This design was run with a modified .lib file in place of the original IHP SG13G2 PDK's. Gate delays, capacitances and power were changed (see the excerpt below), so these are not the results of the original IHP SG13G2. The PDK's .lef, .gds and wire RC files are unchanged.

## src/rtl/bit_serial_adder.sv

```systemverilog
// Bit-serial adder: adds two WIDTH-bit operands one bit per clock, LSB first,
// through a single full-adder cell and a carry flop.
module bit_serial_adder #(
    parameter int WIDTH = 64
) (
    input  logic             clk,
    input  logic             rst,
    input  logic             start,
    input  logic [WIDTH-1:0] Input_1,
    input  logic [WIDTH-1:0] Input_2,
    input  logic             Carry_in,
    output logic             busy,
    output logic             done,
    output logic [WIDTH-1:0] Result,
    output logic             Carry,
    output logic             Overflow,
    output logic [1:0]       dbg_state
);

    // Handshake: start is honoured only in IDLE (busy=0, done=0); done is a
    // one-cycle pulse and Result/Carry/Overflow are valid from it until the next start.

    typedef enum logic [1:0] {
        IDLE = 2'd0,
        RUN  = 2'd1,
        DONE = 2'd2
    } state_t;

    localparam int CW = $clog2(WIDTH + 1);
    localparam logic [CW-1:0] LAST = CW'(WIDTH - 1);

    state_t           state;
    state_t           state_nxt;
    logic             load;
    logic [WIDTH-1:0] a_sh;
    logic [WIDTH-1:0] b_sh;
    logic [WIDTH-1:0] sum_sh;
    logic [WIDTH-1:0] sum_nxt;
    logic             c;
    logic             c_nxt;
    logic             s;
    logic [CW-1:0]    cnt;

    always_ff @(posedge clk) begin
        if (!rst) state <= IDLE;
        else      state <= state_nxt;
    end

    always_comb begin
        state_nxt = state;
        load      = 1'b0;
        case (state)
            IDLE: begin
                if (start) begin
                    state_nxt = RUN;
                    load      = 1'b1;
                end
            end
            RUN:     if (cnt == LAST) state_nxt = DONE;
            DONE:    state_nxt = IDLE;
            default: state_nxt = IDLE;
        endcase
    end

    // Full-adder cell on the current LSBs
    always_comb begin
        s       = a_sh[0] ^ b_sh[0] ^ c;
        c_nxt   = (a_sh[0] & b_sh[0]) | (a_sh[0] & c) | (b_sh[0] & c);
        sum_nxt = {s, sum_sh[WIDTH-1:1]};
    end

    always_ff @(posedge clk) begin
        if (!rst) begin
            a_sh     <= '0;
            b_sh     <= '0;
            sum_sh   <= '0;
            c        <= 1'b0;
            cnt      <= '0;
            Result   <= '0;
            Carry    <= 1'b0;
            Overflow <= 1'b0;
        end else if (load) begin
            a_sh   <= Input_1;
            b_sh   <= Input_2;
            c      <= Carry_in;
            cnt    <= '0;
            sum_sh <= '0;
        end else if (state == RUN) begin
            a_sh   <= a_sh >> 1;
            b_sh   <= b_sh >> 1;
            sum_sh <= sum_nxt;
            c      <= c_nxt;
            cnt    <= cnt + 1'b1;
            // On the MSB step c is the carry into the MSB, so the visible
            // outputs are taken from this cycle's adder results directly.
            if (cnt == LAST) begin
                Result   <= sum_nxt;
                Carry    <= c_nxt;
                Overflow <= c ^ c_nxt;
            end
        end
    end

    assign busy      = (state == RUN);
    assign done      = (state == DONE);
    assign dbg_state = state;

endmodule

```

## config.mk

```make
export PLATFORM = ihp-sg13g2
export DESIGN_NAME = bit_serial_adder
export DESIGN_NICKNAME = d
export VERILOG_FILES = /design/src/rtl/bit_serial_adder.sv
export SDC_FILE = /design/constraint.sdc
export NUM_CORES = 1
export LEC_CHECK = 0
export BUFFER_PORTS_ARGS = -buffer_cell sg13g2_buf_2
export CAP_MARGIN = 0
export CORE_ASPECT_RATIO = 1.4
export CORE_MARGIN = 25
export CORE_UTILIZATION = 35
export DETAILED_ROUTE_END_ITERATION = 16
export HOLD_SLACK_MARGIN = 0.12
export LIB_FILES = /design/modified/sg13g2_stdcell_typ_1p20V_25C.lib
export SYNTH_ARGS = -nofsm -noshare
export SYNTH_HDL_FRONTEND = slang
export SYNTH_SLANG_ARGS = --single-unit
```

## constraint.sdc

```tcl
create_clock -name clk -period 0.8 [get_ports clk]
set_input_delay 0.04 -clock clk [delete_from_list [all_inputs] [get_ports clk]]
set_output_delay 0.04 -clock clk [all_outputs]
set_load 0.05 [all_outputs]
```

## ihp-sg13g2_excerpts/config.mk

```make
# Some lines of ihp-sg13g2/config.mk
# A value set with ?= is a default, which the design's own settings replace.
export DONT_USE_CELLS += \
sg13g2_lgcp_1 \
sg13g2_sighold \
sg13g2_slgcp_1 \
sg13g2_dfrbp_2
export MIN_ROUTING_LAYER    ?= Metal2
export MAX_ROUTING_LAYER    ?= Metal5
```

## ihp-sg13g2_excerpts/tech.lef

```lef
# Some lines of ihp-sg13g2/lef/sg13g2_tech.lef
LAYER Metal2
  TYPE ROUTING ;
  DIRECTION VERTICAL ;
  PITCH 0.48 ;
  WIDTH 0.20 ;
END Metal2
LAYER Metal3
  TYPE ROUTING ;
  DIRECTION HORIZONTAL ;
  PITCH 0.42 ;
  WIDTH 0.20 ;
END Metal3
LAYER Metal4
  TYPE ROUTING ;
  DIRECTION VERTICAL ;
  PITCH 0.48 ;
  WIDTH 0.20 ;
END Metal4
LAYER Metal5
  TYPE ROUTING ;
  DIRECTION HORIZONTAL ;
  PITCH 0.42 ;
  WIDTH 0.20 ;
END Metal5
# Some lines of ihp-sg13g2/lef/sg13g2_stdcell.lef
SITE CoreSite
  CLASS CORE ;
  SIZE 0.48 BY 3.78 ;
END CoreSite
```

## ihp-sg13g2_excerpts/setRC.tcl

```tcl
# Some lines of ihp-sg13g2/setRC.tcl
# Resistance in kohm and capacitance in pF, per um of wire. Final timing uses extracted values instead.
set_layer_rc -layer Metal2 -resistance 2.53519E-03 -capacitance 1.69121E-04
set_layer_rc -layer Metal3 -resistance 1.54329E-03 -capacitance 1.82832E-04
set_layer_rc -layer Metal4 -resistance 6.31424E-04 -capacitance 1.66454E-04
set_layer_rc -layer Metal5 -resistance 6.84051E-04 -capacitance 8.57431E-05
set_wire_rc -signal -resistance 2.07259E-03 -capacitance 1.73072E-04
set_wire_rc -clock -resistance 2.48603E-03 -capacitance 1.44812E-04
```

## ihp-sg13g2_excerpts/modified/cells.lib

```liberty
/* Modified .lib (not the original IHP SG13G2 values) */
/* An excerpt, not the whole library; the values are the modified ones that the flow read. It holds,
   for a selection of cell families, the type with the most instances after synthesis of run 1. Some
   cells of the worst setup path after synthesis of run 1 are included. Delay tables are given for
   some arcs of that path, cut to the rows and columns near its slews and loads. The other tables
   are samples, cut to their first index points. Other cells, attributes and tables are omitted. */
/* /design/modified/sg13g2_stdcell_typ_1p20V_25C.lib (modified) */
library (sg13g2_stdcell_typ_1p20V_25C) {
  delay_model : table_lookup;
  capacitive_load_unit (1,pf);
  leakage_power_unit : "1pW";
  time_unit : "1ns";
  voltage_unit : "1V";
  input_threshold_pct_fall : 50;
  input_threshold_pct_rise : 50;
  nom_voltage : 1.2;
  output_threshold_pct_fall : 50;
  output_threshold_pct_rise : 50;
  slew_lower_threshold_pct_fall : 20;
  slew_lower_threshold_pct_rise : 20;
  slew_upper_threshold_pct_fall : 80;
  slew_upper_threshold_pct_rise : 80;
  power_lut_template (POWER_7x7ds1) {
    variable_1 : input_transition_time;
    variable_2 : total_output_net_capacitance;
  }
  lu_table_template (TIMING_DELAY_7x7ds1) {
    variable_1 : input_net_transition;
    variable_2 : total_output_net_capacitance;
  }
  power_lut_template (passive_POWER_7x1ds1) {
    variable_1 : input_transition_time;
  }
  cell (sg13g2_a21oi_1) {
    area : 9.072;
    cell_leakage_power : 114.477;
    pin (Y) {
      direction : "output";
      function : "!((A1*A2)+B1)";
      max_capacitance : 0.3;
      internal_power () {
        related_pin : "B1";
        rise_power (POWER_7x7ds1) {
          index_1 ("0.0186, 0.0966");
          index_2 ("0.001, 0.0234");
          values ( \
            "0.00136696, 0.0016397", \
            "0.00133073, 0.00148801" \
          );
        }
      }
    }
    pin (A1) {
      direction : "input";
      capacitance : 0.00289336;
    }
    pin (A2) {
      direction : "input";
      capacitance : 0.00292751;
    }
    pin (B1) {
      direction : "input";
      capacitance : 0.00276316;
    }
  }
  cell (sg13g2_a21oi_2) {
    area : 14.5152;
    pin (Y) {
      direction : "output";
      function : "!((A1*A2)+B1)";
      max_capacitance : 0.6;
      timing () {
        related_pin : "A2";
        timing_sense : negative_unate;
        timing_type : combinational;
        cell_fall (TIMING_DELAY_7x7ds1) {
          index_1 ("0.0186, 0.0966");
          index_2 ("0.001, 0.0468, 0.078");
          values ( \
            "0.0301366, 0.102064, 0.149528", \
            "0.0508384, 0.129731, 0.177571" \
          );
        }
      }
    }
    pin (A1) {
      direction : "input";
      capacitance : 0.00558052;
    }
    pin (A2) {
      direction : "input";
      capacitance : 0.00583707;
    }
    pin (B1) {
      direction : "input";
      capacitance : 0.00541451;
    }
  }
  cell (sg13g2_and2_1) {
    area : 9.072;
    cell_leakage_power : 154.123;
    pin (X) {
      direction : "output";
      function : "(A*B)";
      max_capacitance : 0.3;
      timing () {
        related_pin : "A";
        timing_sense : positive_unate;
        timing_type : combinational;
        cell_rise (TIMING_DELAY_7x7ds1) {
          index_1 ("0.0186, 0.0966");
          index_2 ("0.001, 0.0234, 0.039");
          values ( \
            "0.0556899, 0.113469, 0.150179", \
            "0.0827292, 0.141326, 0.177972" \
          );
        }
      }
    }
    pin (A) {
      direction : "input";
      capacitance : 0.00246628;
    }
    pin (B) {
      direction : "input";
      capacitance : 0.00246004;
    }
  }
  cell (sg13g2_buf_16) {
    area : 45.36;
    pin (X) {
      direction : "output";
      function : "A";
      max_capacitance : 4.8;
      timing () {
        related_pin : "A";
        timing_sense : positive_unate;
        timing_type : combinational;
        cell_rise (TIMING_DELAY_7x7ds1) {
          index_1 ("0.0186, 0.0966, 0.174");
          index_2 ("0.001, 0.3744");
          values ( \
            "0.0358205, 0.0831629", \
            "0.0599104, 0.108017", \
            "0.0755366, 0.124933" \
          );
        }
      }
    }
    pin (A) {
      direction : "input";
      capacitance : 0.0168794;
    }
  }
  cell (sg13g2_buf_2) {
    area : 9.072;
    cell_leakage_power : 157.944;
    pin (X) {
      direction : "output";
      function : "A";
      max_capacitance : 0.6;
      timing () {
        related_pin : "A";
        timing_sense : positive_unate;
        timing_type : combinational;
        cell_fall (TIMING_DELAY_7x7ds1) {
          index_1 ("0.0186, 0.0966");
          index_2 ("0.001, 0.0468");
          values ( \
            "0.0390705, 0.0784435", \
            "0.0622904, 0.102495" \
          );
        }
      }
    }
    pin (A) {
      direction : "input";
      capacitance : 0.00259307;
    }
  }
  cell (sg13g2_buf_8) {
    area : 23.5872;
    pin (X) {
      direction : "output";
      function : "A";
      max_capacitance : 2.4;
      timing () {
        related_pin : "A";
        timing_sense : positive_unate;
        timing_type : combinational;
        cell_rise (TIMING_DELAY_7x7ds1) {
          index_1 ("0.0186, 0.0966");
          index_2 ("0.001, 0.1872");
          values ( \
            "0.0357571, 0.082375", \
            "0.0599542, 0.107325" \
          );
        }
      }
    }
    pin (A) {
      direction : "input";
      capacitance : 0.00848012;
    }
  }
  cell (sg13g2_dfrbpq_1) {
    area : 48.9888;
    cell_leakage_power : 709.617;
    pin (Q) {
      direction : "output";
      function : "IQ";
      max_capacitance : 0.3;
      timing () {
        related_pin : "CLK";
        timing_sense : non_unate;
        timing_type : rising_edge;
        cell_rise (TIMING_DELAY_7x7ds1) {
          index_1 ("0.0186, 0.0966");
          index_2 ("0.039, 0.0648");
          values ( \
            "0.177464, 0.225617", \
            "0.2031, 0.251013" \
          );
        }
      }
    }
    pin (CLK) {
      direction : "input";
      capacitance : 0.00321283;
      internal_power () {
        rise_power (passive_POWER_7x1ds1) {
          index_1 ("0.0186, 0.0966, 0.174");
          values ( \
            "0.00751182, 0.00724914, 0.00726709" \
          );
        }
      }
    }
    pin (D) {
      direction : "input";
      capacitance : 0.00164676;
    }
    pin (RESET_B) {
      direction : "input";
      capacitance : 0.00590053;
    }
    ff (IQ,IQN) {
      clear : "RESET_B'";
      clocked_on : "CLK";
      next_state : "D";
    }
  }
  cell (sg13g2_inv_1) {
    area : 5.4432;
    cell_leakage_power : 55.4428;
    pin (Y) {
      direction : "output";
      function : "!(A)";
      max_capacitance : 0.3;
      timing () {
        related_pin : "A";
        timing_sense : negative_unate;
        timing_type : combinational;
        cell_rise (TIMING_DELAY_7x7ds1) {
          index_1 ("0.0186, 0.0966, 0.174");
          index_2 ("0.001, 0.0234");
          values ( \
            "0.0111049, 0.0458443", \
            "0.02151, 0.0687847", \
            "0.026708, 0.0869562" \
          );
        }
      }
    }
    pin (A) {
      direction : "input";
      capacitance : 0.00318287;
    }
  }
  cell (sg13g2_mux2_1) {
    area : 18.144;
    cell_leakage_power : 221.705;
    pin (X) {
      direction : "output";
      function : "(!S*A0)+(S*A1)";
      max_capacitance : 0.3;
      timing () {
        related_pin : "A0";
        timing_sense : positive_unate;
        timing_type : combinational;
        cell_rise (TIMING_DELAY_7x7ds1) {
          index_1 ("0.0186, 0.0966, 0.174");
          index_2 ("0.001, 0.0234, 0.039");
          values ( \
            "0.0536561, 0.101618, 0.131766", \
            "0.0777754, 0.125964, 0.156177", \
            "0.0941884, 0.142983, 0.173293" \
          );
        }
      }
    }
    pin (A0) {
      direction : "input";
      capacitance : 0.00272494;
    }
    pin (A1) {
      direction : "input";
      capacitance : 0.00282692;
    }
    pin (S) {
      direction : "input";
      capacitance : 0.0049493;
    }
  }
  cell (sg13g2_nand2_1) {
    area : 7.2576;
    cell_leakage_power : 133.243;
    pin (Y) {
      direction : "output";
      function : "!(A*B)";
      max_capacitance : 0.3;
      internal_power () {
        related_pin : "B";
        rise_power (POWER_7x7ds1) {
          index_1 ("0.0186, 0.0966, 0.174");
          index_2 ("0.001, 0.0234");
          values ( \
            "0.0017647, 0.00189817", \
            "0.00162669, 0.00177502", \
            "0.00173194, 0.00171923" \
          );
        }
      }
    }
    pin (A) {
      direction : "input";
      capacitance : 0.00236646;
    }
    pin (B) {
      direction : "input";
      capacitance : 0.00244206;
    }
  }
  cell (sg13g2_nand2b_1) {
    area : 9.072;
    pin (Y) {
      direction : "output";
      function : "!(!A_N*B)";
      max_capacitance : 0.3;
      timing () {
        related_pin : "A_N";
        timing_sense : positive_unate;
        timing_type : combinational;
        cell_rise (TIMING_DELAY_7x7ds1) {
          index_1 ("0.0186, 0.0966, 0.174");
          index_2 ("0.001, 0.0234, 0.039");
          values ( \
            "0.0328166, 0.0740647, 0.101483", \
            "0.0538279, 0.0954356, 0.122972", \
            "0.0670793, 0.109067, 0.13656" \
          );
        }
      }
    }
    pin (A_N) {
      direction : "input";
      capacitance : 0.00183859;
    }
    pin (B) {
      direction : "input";
      capacitance : 0.0024808;
    }
  }
  cell (sg13g2_nor2_1) {
    area : 7.2576;
    cell_leakage_power : 70.485;
    pin (Y) {
      direction : "output";
      function : "!(A+B)";
      max_capacitance : 0.3;
    }
    pin (A) {
      direction : "input";
      capacitance : 0.00307109;
    }
    pin (B) {
      direction : "input";
      capacitance : 0.00294825;
    }
  }
  cell (sg13g2_nor4_2) {
    area : 21.7728;
    pin (Y) {
      direction : "output";
      function : "!(A+B+C+D)";
      max_capacitance : 0.6;
      timing () {
        related_pin : "B";
        timing_sense : negative_unate;
        timing_type : combinational;
        cell_rise (TIMING_DELAY_7x7ds1) {
          index_1 ("0.0186, 0.0966, 0.174");
          index_2 ("0.001, 0.0468");
          values ( \
            "0.0627772, 0.224913", \
            "0.0777455, 0.240666", \
            "0.0874876, 0.253194" \
          );
        }
      }
    }
    pin (A) {
      direction : "input";
      capacitance : 0.00581647;
    }
    pin (B) {
      direction : "input";
      capacitance : 0.00577433;
    }
    pin (C) {
      direction : "input";
      capacitance : 0.00572878;
    }
    pin (D) {
      direction : "input";
      capacitance : 0.00558931;
    }
  }
  cell (sg13g2_o21ai_1) {
    area : 9.072;
    cell_leakage_power : 187.427;
    pin (Y) {
      direction : "output";
      function : "!((A1+A2)*B1)";
      max_capacitance : 0.3;
      timing () {
        related_pin : "A1";
        timing_sense : negative_unate;
        timing_type : combinational;
        cell_rise (TIMING_DELAY_7x7ds1) {
          index_1 ("0.0186, 0.0966, 0.174");
          index_2 ("0.001, 0.0234");
          values ( \
            "0.0487943, 0.163248", \
            "0.0696043, 0.186903", \
            "0.0831353, 0.207148" \
          );
        }
      }
    }
    pin (A1) {
      direction : "input";
      capacitance : 0.00289953;
    }
    pin (A2) {
      direction : "input";
      capacitance : 0.00287292;
    }
    pin (B1) {
      direction : "input";
      capacitance : 0.00276028;
    }
  }
  cell (sg13g2_or2_1) {
    area : 9.072;
    cell_leakage_power : 95.3628;
    pin (X) {
      direction : "output";
      function : "(A+B)";
      max_capacitance : 0.3;
      timing () {
        related_pin : "A";
        timing_sense : positive_unate;
        timing_type : combinational;
        cell_rise (TIMING_DELAY_7x7ds1) {
          index_1 ("0.0186, 0.0966");
          index_2 ("0.001, 0.0234, 0.039");
          values ( \
            "0.0298744, 0.0648407, 0.0878602", \
            "0.0495711, 0.0848148, 0.107862" \
          );
        }
      }
    }
    pin (A) {
      direction : "input";
      capacitance : 0.00239469;
    }
    pin (B) {
      direction : "input";
      capacitance : 0.00222821;
    }
  }
  cell (sg13g2_tiehi) {
    area : 7.2576;
    cell_leakage_power : 51.6788;
    pin (L_HI) {
      direction : "output";
      function : "1";
    }
  }
  cell (sg13g2_xnor2_1) {
    area : 14.5152;
    cell_leakage_power : 157.761;
    pin (Y) {
      direction : "output";
      function : "!(A^B)";
      max_capacitance : 0.3;
      timing () {
        related_pin : "A";
        timing_sense : non_unate;
        timing_type : combinational;
        cell_rise (TIMING_DELAY_7x7ds1) {
          index_1 ("0.0186, 0.0966, 0.174");
          index_2 ("0.001, 0.0234");
          values ( \
            "0.0511323, 0.17523", \
            "0.0770215, 0.205468", \
            "0.0931044, 0.231585" \
          );
        }
      }
    }
    pin (A) {
      direction : "input";
      capacitance : 0.00674615;
    }
    pin (B) {
      direction : "input";
      capacitance : 0.00610597;
    }
  }
}
```

The following results are with the modified .lib, not the original.
* Word level (Yosys, flattened, before mapping)
Index checks and enable logic that the tools add are counted.
Cells by class: bitwise gates (word level) 10, equal/unequal tests 5, $add $sub $neg 1, multiplexer cells 11, reduce and logical (&&, ||, !) cells 5
Operator list (count):
- 2-to-1 mux 64 bit | 4
- adder 7 x 1 -> 7 bit (second input constant) | 1
- == test 7 x 6 -> 1 bit (second input constant) | 1
- 2-to-1 mux 1 bit | 4
- 2-to-1 mux 2 bit | 2
- case mux 2 bit (2 select lines) | 1
- bitwise AND 1 bit | 3
- AND reduction 3 bit | 1
- bitwise XOR 1 bit | 3
- == test 2 x 1 -> 1 bit (second input constant) | 1
- == test 2 bit (second input constant) | 1
- zero test 2 bit | 1
- inequality test 2 x 1 -> 1 bit (second input constant) | 1
- inequality test 2 bit (second input constant) | 1
- NOT 1 bit | 2
- OR 1 bit | 2
- AND reduction 2 bit | 1
- nonzero test 2 bit | 1
- OR reduction 2 bit | 1
Storage, ports and cells: bits of input ports 132, word-level logic and storage cells 41, bits in registers 268

* Depth between registers and ports, before layout
Gate-level depths: netlist of run 1.
depth in word-level cells 5, gate-level depth with buffers 9

* Worst setup path before layout of run 1
OpenSTA, ideal clock, no wires.
path kind reg2reg, start reg state[0], in the netlist dbg_state[0], end reg Result[17], clock period less this slack 744 ps, slack 56 ps, arrival time 662 ps, library setup time 82 ps, data required time 718 ps, stages on the path, launching flop included 9, cell sequence dfrbpq_1 nand2b_1 buf_2 nor4_2 buf_8 buf_16 buf_16 nand2b_1 a21oi_2
Between the ends: longest elaborated chain between the ends 4, elaborated cells between the ends (all ways) 5
RTL lines:
- start, declared | line 32 | state_t state;
- start signal, assigned | line 46 | else state <= state_nxt;
- zero test 2 bit | line 52 | case (state)
- 2-to-1 mux 1 bit | line 52
- NOT 1 bit (no source line)
- AND reduction 3 bit (no source line) (*)
- end signal, assigned | line 97 | Result <= sum_nxt;
- end, declared | line 14 | output logic [WIDTH-1:0] Result,
Mark *: on every way between the ends. The rest lies on a longest branch, timed or not. A chain may end at the register's enable or synchronous reset.

* Worst setup path after layout of run 1
start reg state[1], in the netlist dbg_state[1], end reg Result[52]
Same word-level chain as after synthesis.

* The excerpt's cells in the synthesized netlist of run 1
Instances and area:
- dfrbpq_1 | count 267, total area 13080.0 µm²
- nand2_1 | count 267, total area 1937.8 µm²
- a21oi_1 | count 200, total area 1814.4 µm²
- nand2b_1 | count 66, total area 598.8 µm²
- a21oi_2 | count 59, total area 856.4 µm²
- buf_2 | count 48, total area 435.5 µm²
- nor2_1 | count 13, total area 94.3 µm²
- buf_16 | count 8, total area 362.9 µm²
- buf_8 | count 4, total area 94.3 µm²
- xnor2_1 | count 4, total area 58.1 µm²
- and2_1 | count 4, total area 36.3 µm²
- o21ai_1 | count 2, total area 18.1 µm²
- inv_1 | count 2, total area 10.9 µm²
- nor4_2 | count 1, total area 21.8 µm²
- mux2_1 | count 1, total area 18.1 µm²
- or2_1 | count 1, total area 9.1 µm²
- tiehi | count 1, total area 7.3 µm²
- types not in the excerpt (13) | count 243, total area 2531.7 µm²
- total | count 1191, total area 21985.7 µm²

* Worst setup path after synthesis of run 1, arc by arc
OpenSTA, ideal clock, no wires.
Start of the path: path kind reg2reg, clock arrival at the launching flip-flop 0.0000 ns
Arc by arc:
- dfrbpq_1 | timing arc CLK->Q, edge in and out rise->rise, input transition 0.0000 ns, load capacitance 0.0609 pF, cell delay 0.2123 ns, output arrival 0.2123 ns
- nand2b_1 | timing arc B->Y, edge in and out rise->fall, input transition 0.1698 ns, load capacitance 0.0026 pF, cell delay 0.0524 ns, output arrival 0.2647 ns
- buf_2 | timing arc A->X, edge in and out fall->fall, input transition 0.0295 ns, load capacitance 0.0312 pF, cell delay 0.0684 ns, output arrival 0.3330 ns
- nor4_2 | timing arc B->Y, edge in and out fall->rise, input transition 0.0381 ns, load capacitance 0.0086 pF, cell delay 0.0935 ns, output arrival 0.4265 ns
- buf_8 | timing arc A->X, edge in and out rise->rise, input transition 0.0825 ns, load capacitance 0.0402 pF, cell delay 0.0655 ns, output arrival 0.4920 ns
- buf_16 | timing arc A->X, edge in and out rise->rise, input transition 0.0230 ns, load capacitance 0.1263 pF, cell delay 0.0531 ns, output arrival 0.5451 ns
- buf_16 | timing arc A->X, edge in and out rise->rise, input transition 0.0289 ns, load capacitance 0.0186 pF, cell delay 0.0412 ns, output arrival 0.5864 ns
- nand2b_1 | timing arc A_N->Y, edge in and out rise->rise, input transition 0.0123 ns, load capacitance 0.0059 pF, cell delay 0.0402 ns, output arrival 0.6265 ns
- a21oi_2 | timing arc A2->Y, edge in and out rise->fall, input transition 0.0352 ns, load capacitance 0.0017 pF, cell delay 0.0356 ns, output arrival 0.6621 ns
End of the path: arrival time 0.6621 ns, data required time 0.7178 ns, slack 0.0557 ns

The following results are with the modified .lib, not the original.
==> impl_metrics.toml, run 1 <==
[die]
start_util = 0.353
io_pins = 202
num_tap_cells = 0
die_area_um2 = 90800
fp-row-count = 78
core_um2 = 62300
die_y_um = 347
dieWidth_um = 262

[worst_setup_path]
reg2reg_to = "Result[52]"
worstPathMaxFanout = 8
arrival_ps = 810
crit_required_ps = 880
cp-end-kind = "register"
startpoint_type = "register"
reg2reg_slack_ps = 60
worstSetupPathType = "register to register"
r2r_start = "dbg_state[1]"
reg2reg_depth = 9

[cts]
cts-root-buf = "buf_16"
path_clk_slew_ps = 20
htreeDepth = 3
numCtsBuffers = 43
clk_path_buf_depth = 3
cts_tree = "built"
clock_latency_ps = 160
cts.sinks = 267

[route]
drt_iter0_drc = 635
dr.pass1.iters = 5
drt-total-wl_um = 49500
num_vias = 10300
via_per_inst = 5.36
wire_per_inst_um = 25.7
ant_nets = 0
drc = 0

[power]
ir_drop_mv = 36.3
p_sw_frac = 0.216
p_int_mw = 20.9
p_seq_frac = 0.481
power_density_nw_per_um2 = 863
total_leakage_power_nw = 2030
p_sw_mw = 5.78
clockPowerShare = 0.443
share_comb_of_total_power = 0.075

[timing]
relSlewSlack = 0.939
fmax_mhz = 1360
holdWs_ps = 186
slew_viol_final = 0
timing.final.ws_setup_ps = 64.6
tightest_slew_ps = 152
fin_crit_sh = 0.919
finalSetupViolations = 0
finalHoldViolCount = 0
drv_fanout = 0
rsz0062_at_grt = "false"
finalClockSkew_ps = 3.69
finalCriticalPeriod_ps = 735

[grt]
antenna_found_initial = 0
grt_pass1_wl_um = 75700
grt_usage = 0.0707
overflow = 0
grt_pass1_vias = 10800
grt_max_degree = 9

[yosys]
yosysSeqAreaShare = 0.595
yosys.cell_types.count = 30
avgSynthCellArea_um2 = 18.5
ys_seq_elements = 267
synth.area.top_cells = "dfrbpq_1 (59%), nand2_1 (8.8%), a21oi_1 (8.3%)"
synth_top_cell_by_area = "dfrbpq_1"
ys_warn_count = 1
synth_top_area_frac = 0.595
synthCells = 1191
syn-cell-area_um2 = 22000

[place]
dpl_cell_area_um2 = 26500
routabilityCongestion = 0.540
io_buffers = 201
place_ws_ps = -126
hpwlAfterDp_um = 36200

[layout]
num-fill-cells = 3461
diodes = 0
area_growth_pct = 40.8
nNetsFinal = 2052
drive_gt1_frac = 0.238
stdcell_area_um2 = 31000

[worst_hold_path]
holdCritPathClass = "register to register"
min_to = "Result[0]"
hold_path_depth = 2
holdCritStartpoint = "sum_sh[1]"

[outcome]
status = "completed"

[flow_run]
drv_cap = 0
-- power groups by stage --
stage / sequential [mW] / clock, mW / combinational, mW
floorplan: 12.9 / 0 / 0.896
global placement: 12.9 / 0 / 1.59
detailed placement: 12.9 / 0 / 1.61
CTS: 12.9 / 12.0 / 1.96
global route: 12.9 / 12.5 / 2.24
finish: 12.9 / 11.8 / 2.01
-- kinds of logic (layout without fill, tap and decap cells) --
family                    count (synthesis)  count (layout)  synth area share
and+or+nand+nor                         422             422             0.157
AOI/OAI and AO/OA                       388             388             0.185
DFF                                     267             267             0.595
buffers and inverters                   104             572            0.0564
xor gates and xnor gates                  8               8           0.00528
other                                     1             267          0.000330
muxes                                     1               1          0.000825
-- cells in the mapped netlist, drive strengths merged --
master  count
nor4        1
xor2        4
or2         1
and2        4
nor2b       1
xnor2       4
dfrbpq    267
and3        1
nand3       4
tiehi       1
o21ai       2
nand2b     66
mux2        1
nand4       2
nor2       13
nor3        3
nand2     325
inv         3
nand3b      1
a21oi     259
buf       101
a22oi     127
-- how the worst max path moves through the flow --
stage                       startpoint    endpoint  cells past startpoint
after floorplan           dbg_state[0]  Result[17]                      8
after global placement          cnt[4]  Result[52]                      7
after detailed placement  dbg_state[1]  sum_sh[48]                     10
after CTS                 dbg_state[1]  Result[61]                      9
after global routing      dbg_state[1]  Result[10]                      8
final                     dbg_state[1]  Result[52]                      9
-- state kept, by name, summed over array words and instances, names as in the netlist --
name	cells
Result	64
a_sh	64
b_sh	64
sum_sh	63
cnt	7
dbg_state	2
Carry	1
Overflow	1
c	1
-- what timing repair did --
action                                 in CTS  in global routing
setup endpoints to repair                  33                 90
gates resized for setup                     9                  9
endpoints found under the hold margin     155                  0
setup buffers                               2                  1
pin swaps                                   1                  1
hold buffers                              131                  0
-- per-stage QoR --
step / total power, mW / instances / setup TNS (ps) / util
6_report: 26.7 / 1925 / 0 / 0.497
5_1_grt: 27.6 / 1925 / 0 / 0.497
4_1_cts: 26.8 / 1925 / 0 / 0.497
3_5_place_dp: 14.5 / 1743 / -1290 / 0.425
3_3_place_gp: 14.5 / 1739 / 0 / 0.424
2_1_floorplan: 13.8 / 1457 / 0 / -
-- worst max-delay path, stage by stage, from the launching register on --
cell	delay [ps]
dfrbpq_1	110
nand2b_2	70
buf_1	60
nor4_2	80
buf_2	70
buf_8	60
buf_8	50
buf_4	60
nand2b_1	50
a21oi_2	40
-- layer usage --
layer | routed length (um) | global-route usage | vias to the layer above
Metal2 | 28000 | 0.187 | 4620
Metal3 | 20100 | 0.102 | 178
Metal1 | - | - | 5522
Metal4 | 1400 | 0.00292 | 0
Metal5 | 0 | 0 | -
-- cell usage in the layout, fill, tap and decap left out, drive strengths merged, types with 2 or more instances in the layout --
master / synthesis / layout
and2: 4 / 4
a22oi: 127 / 127
nor2: 13 / 13
inv: 3 / 3
a21oi: 259 / 259
tiehi: 1 / 267
nand2: 325 / 325
dfrbpq: 267 / 267
xor2: 4 / 4
nand2b: 66 / 66
nand4: 2 / 2
buf: 101 / 438
nand3: 4 / 4
nor3: 3 / 3
dlygate4sd3: 0 / 131
o21ai: 2 / 2
xnor2: 4 / 4
-- layout make-up --
class / count / area [um^2] / share of cell area
timing repair buffer: 519 / 5970 / 0.193
tie: 267 / 1940 / 0.0626
inverter: 3 / 21.8 / 0.000703
clock buffer: 50 / 2270 / 0.0733
sequential: 267 / 13100 / 0.423
multi-input combinational: 819 / 7670 / 0.248
Power figures use the tool's default switching activity.
==> run 2: changes to the inputs <==
Settings changed: CORE_UTILIZATION 35 to 51, PLACE_DENSITY set to 0.78.
The following results are with the modified .lib, not the original.
==> impl_metrics.toml, run 2 (same netlist as run 1, synthesis figures left out) <==
[outcome]
status = "completed"

[layout]
fin_util = 0.720
stdcell_area_um2 = 30400
final_cells = 1916
nNetsFinal = 2043
drive_gt1_frac = 0.227
final_cell_mix = "tiehi (267), nand2_1 (267), dfrbpq_1 (263)"
diodes = 0
area_growth_pct = 38.4
top_regs = "Result: 64 flops, a_sh: 64 flops, b_sh: 64 flops"

[place]
routabilityCongestion = 0.562
hpwlAfterDp_um = 35000
dp_cells = 1731
io_buffers = 201
dpl_cell_area_um2 = 26100

[power]
p_seq_frac = 0.498
clockPowerShare = 0.425
p_sw_frac = 0.220
total_leakage_power_nw = 971
share_comb_of_total_power = 0.078
power_density_nw_per_um2 = 851
p_int_mw = 20.2
p_sw_mw = 5.69
ir_drop_mv = 33.4

[worst_setup_path]
crit_buf_inv = 3
startpoint_type = "register"
arrival_ps = 850
cp_common_cell = "buf_8"
crit_required_ps = 910
cp-end-kind = "register"
path_cells = "nand4_1, nor4_2, buf_8, buf_8, buf_1, and3_1, nor3_2"
critPathSlowestCell = "nor4_2"
slowest_delay_ps = 140
worstSetupPathType = "register to register"
path_delay_family = "simple AND/OR/NAND/NOR gates"
worstPathMaxFanout = 8

[worst_hold_path]
holdCritPathClass = "register to register"

[route]
maxUsedRoutingLayer = "Metal5"
num_vias = 11100
wl_metal3_um = 20500
wire_per_inst_um = 27.6
drt_iter0_drc = 890
wl_metal2_um = 28400
dr.pass1.iters = 5
metal4_length_um = 3850
via_per_inst = 5.78
drt-total-wl_um = 52900
ant_nets = 0
drc = 0

[die]
die_area_um2 = 66700
core_um2 = 42300
die_y_um = 296
fp-row-count = 64
start_util = 0.520
io_pins = 202
dieWidth_um = 225
num_tap_cells = 0

[cts]
cts.sinks = 267
htreeDepth = 3
clk_path_buf_depth = 3
clock_latency_ps = 180
cts_tree = "built"
cts-root-buf = "buf_8"
numCtsBuffers = 43
path_clk_slew_ps = 20

[timing]
finalHoldViolCount = 0
fin_tns_setup_ps = 0
fin_crit_sh = 0.937
drv_fanout = 0
rsz0062_at_grt = "true"
tightest_slew_ps = 148
finalClockSkew_ps = 5.69
finalCriticalPeriod_ps = 749
slew_viol_final = 0
finalSetupViolations = 0
relSlewSlack = 0.941
fmax_mhz = 1330

[flow_run]
drv_cap = 0

[grt]
overflow = 0
grt_usage = 0.103
antenna_found_initial = 0
grt_max_degree = 9
grt_pass1_wl_um = 80500
grt_pass1_vias = 11200
[run 2: final cells by class]
type | count | area [um^2]
clock buffers | 50 | 2070
fillers | 1724 | 11800
inverters | 3 | 21.8
multi-input cells | 819 | 7670
flip-flops and latches | 267 | 13100
tie cells | 267 | 1940
repair buffers | 510 | 5640
[run 2: final timing paths]
check | endpoint | cells after the start | startpoint | slack [ps]
max | Overflow | 7 | cnt[5] | 50
min | b_sh[41] | 2 | b_sh[41] | 190
max reg2reg | Overflow | 7 | cnt[5] | 50
min reg2reg | b_sh[41] | 2 | b_sh[41] | 190
[run 2: through the flow]
step           hold slack [ps]  total power, mW  setup WS [ps]
5_1_grt                    192             26.7          -1.39
6_report                   190             25.9           50.7
2_1_floorplan              106             13.8           55.7
3_5_place_dp               159             14.4           16.7
3_3_place_gp               158             14.4           50.0
4_1_cts                    184             25.8           3.75
[run 2: what timing repair did]
action / in CTS / in global routing
hold buffers: 132 / 0
pin swaps: 1 / 2
endpoints found under the setup margin: 2 / 100
gates resized for setup: 5 / 26
hold endpoints to repair: 137 / 0
setup buffers: 1 / 2
[run 2: metal layers]
layer   vias up  GRT usage
Metal3      506      0.139
Metal2     5062      0.278
Metal4       10    0.00924
Metal5        -          0
Metal1     5502          -
[run 2: worst register-to-register path: cells and delay by family (launching register included)]
kind,cells,stage delay (ps)
DFF,1,120
and+or+nand+nor,4,380
buffers and inverters,3,180
[run 2: power by group through the flow]
stage	Combinational, mW	Clock (mW)	Sequential [mW]
after detailed placement	1.50	0	12.9
after floorplan	0.896	0	12.9
after global placement	1.46	0	12.9
after CTS	1.86	11.0	12.9
final	2.01	11.0	12.9
after global routing	2.20	11.6	12.9
==> run 3: changes to the inputs <==
Settings changed: CORE_UTILIZATION 51 to 60, PLACE_DENSITY 0.78 to 0.86.
Clock period 0.8 ns to 0.95 ns, I/O delays scaled along.
The following results are with the modified .lib, not the original.
==> impl_metrics.toml, run 3 (same netlist as run 1, synthesis figures left out) <==
[die]
dieWidth_um = 212
die_area_um2 = 58600
fp-row-count = 59
core_um2 = 36000
die_y_um = 277
io_pins = 202
num_tap_cells = 0
start_util = 0.611

[place]
io_buffers = 201
dp_cells = 1726
hpwlAfterDp_um = 34800
routabilityCongestion = 0.564

[timing]
rsz0062_at_grt = "false"
fin_crit_sh = 0.928
slew_viol_final = 0
finalSetupViolations = 0
finalHoldViolCount = 0
fmax_mhz = 1130
fin_tns_setup_ps = 0
finalCriticalPeriod_ps = 882
relSlewSlack = 0.921
tightest_slew_ps = 198
drv_fanout = 0
finalClockSkew_ps = 6.40

[outcome]
status = "completed"

[worst_setup_path]
crit_required_ps = 1050
crit_buf_inv = 3
slowest_delay_ps = 240
startpoint_type = "register"
critPathSlowestCell = "dlygate4sd3_1"
worstPathMaxFanout = 7
cp-end-kind = "register"
path_delay_family = "buffers and inverters"
arrival_ps = 980
worstSetupPathType = "register to register"
path_cells = "or2_1, nor2_1, buf_1, buf_2, nand2_1, a21oi_1, dlygate4sd3_1"

[layout]
final_cells = 1910
diodes = 0
num-fill-cells = 1127
final_cell_mix = "dfrbpq_1 (267), tiehi (267), nand2_1 (267)"
area_growth_pct = 36.9
drive_gt1_frac = 0.204
top_regs = "Result: 64 flops, a_sh: 64 flops, b_sh: 64 flops"
nNetsFinal = 2037

[cts]
clk_path_buf_depth = 3
cts.sinks = 267
path_clk_slew_ps = 20
htreeDepth = 3
numCtsBuffers = 43
postCtsSetupBuffers = 0
clock_latency_ps = 180
cts_tree = "built"
cts-root-buf = "buf_8"

[grt]
grt_usage = 0.128
antenna_found_initial = 0
grt_pass1_vias = 11500
overflow = 0
grt_max_degree = 9
grt_pass1_wl_um = 86400

[route]
wire_per_inst_um = 30.7
wl_metal2_um = 30800
drt_iter0_drc = 1162
drt-total-wl_um = 58700
dr.pass1.iters = 5
metal4_length_um = 6460
num_vias = 11700
via_per_inst = 6.12
wl_metal3_um = 21500
ant_nets = 0
drc = 0
maxUsedRoutingLayer = "Metal5"

[power]
total_leakage_power_nw = 651
power_density_nw_per_um2 = 729
ir_drop_mv = 16.1

[worst_hold_path]
holdCritPathClass = "register to register"

[flow_run]
drv_cap = 0
-- run 3: repair_timing --
item / in CTS / in global routing
hold endpoints to repair: 136 / 0
hold buffers: 134 / 0
endpoints found under the setup margin: 0 / 4
gates resized for setup: 0 / 3
-- run 3: worst paths after layout --
check	startpoint	to	slack (ps)	cells after the start
hold / removal	sum_sh[1]	Result[0]	180	2
setup reg to reg	dbg_state[0]	a_sh[63]	70	7
hold reg to reg	sum_sh[1]	Result[0]	180	2
setup / recovery	dbg_state[0]	a_sh[63]	70	7
-- run 3: per-layer routing --
metal   GRT usage  vias up
Metal5          0        -
Metal4     0.0214       13
Metal3      0.163      717
Metal2      0.351     5473
Metal1          -     5487
-- run 3: final cells by class --
type                            instances  area [um^2]  area share
Clock buffer                           50         2070      0.0688
Inverter                                3         21.8    0.000723
Multi-Input combinational cell        819         7670       0.255
Sequential cell                       267        13100       0.435
Tie cell                              267         1940      0.0644
Timing Repair Buffer                  504         5320       0.177
-- run 3: where the power goes --
part	internal, mW	switching [mW]	total, mW
Sequential	10.7	0.172	10.9
Clock	5.65	3.69	9.35
Combinational	0.603	1.11	1.71
-- run 3: worst reg2reg max path, stage by stage, from the launching register on --
cell           delay (ps)
dfrbpq_1              140
or2_1                  60
nor2_1                 70
buf_1                 110
buf_2                  90
nand2_1                40
a21oi_1                50
dlygate4sd3_1         240
-- run 3: metrics by stage --
step	hold slack, ps	power, mW	setup slack, ps	area [um^2]	util
after floorplan	114	11.6	206	23900	-
after global placement	165	12.0	107	25800	0.718
after detailed placement	169	12.1	78.3	25800	0.718
after CTS	182	21.6	60.9	30100	0.837
after global routing	192	22.5	15.4	30100	0.837
final	182	21.9	68.2	30100	0.837
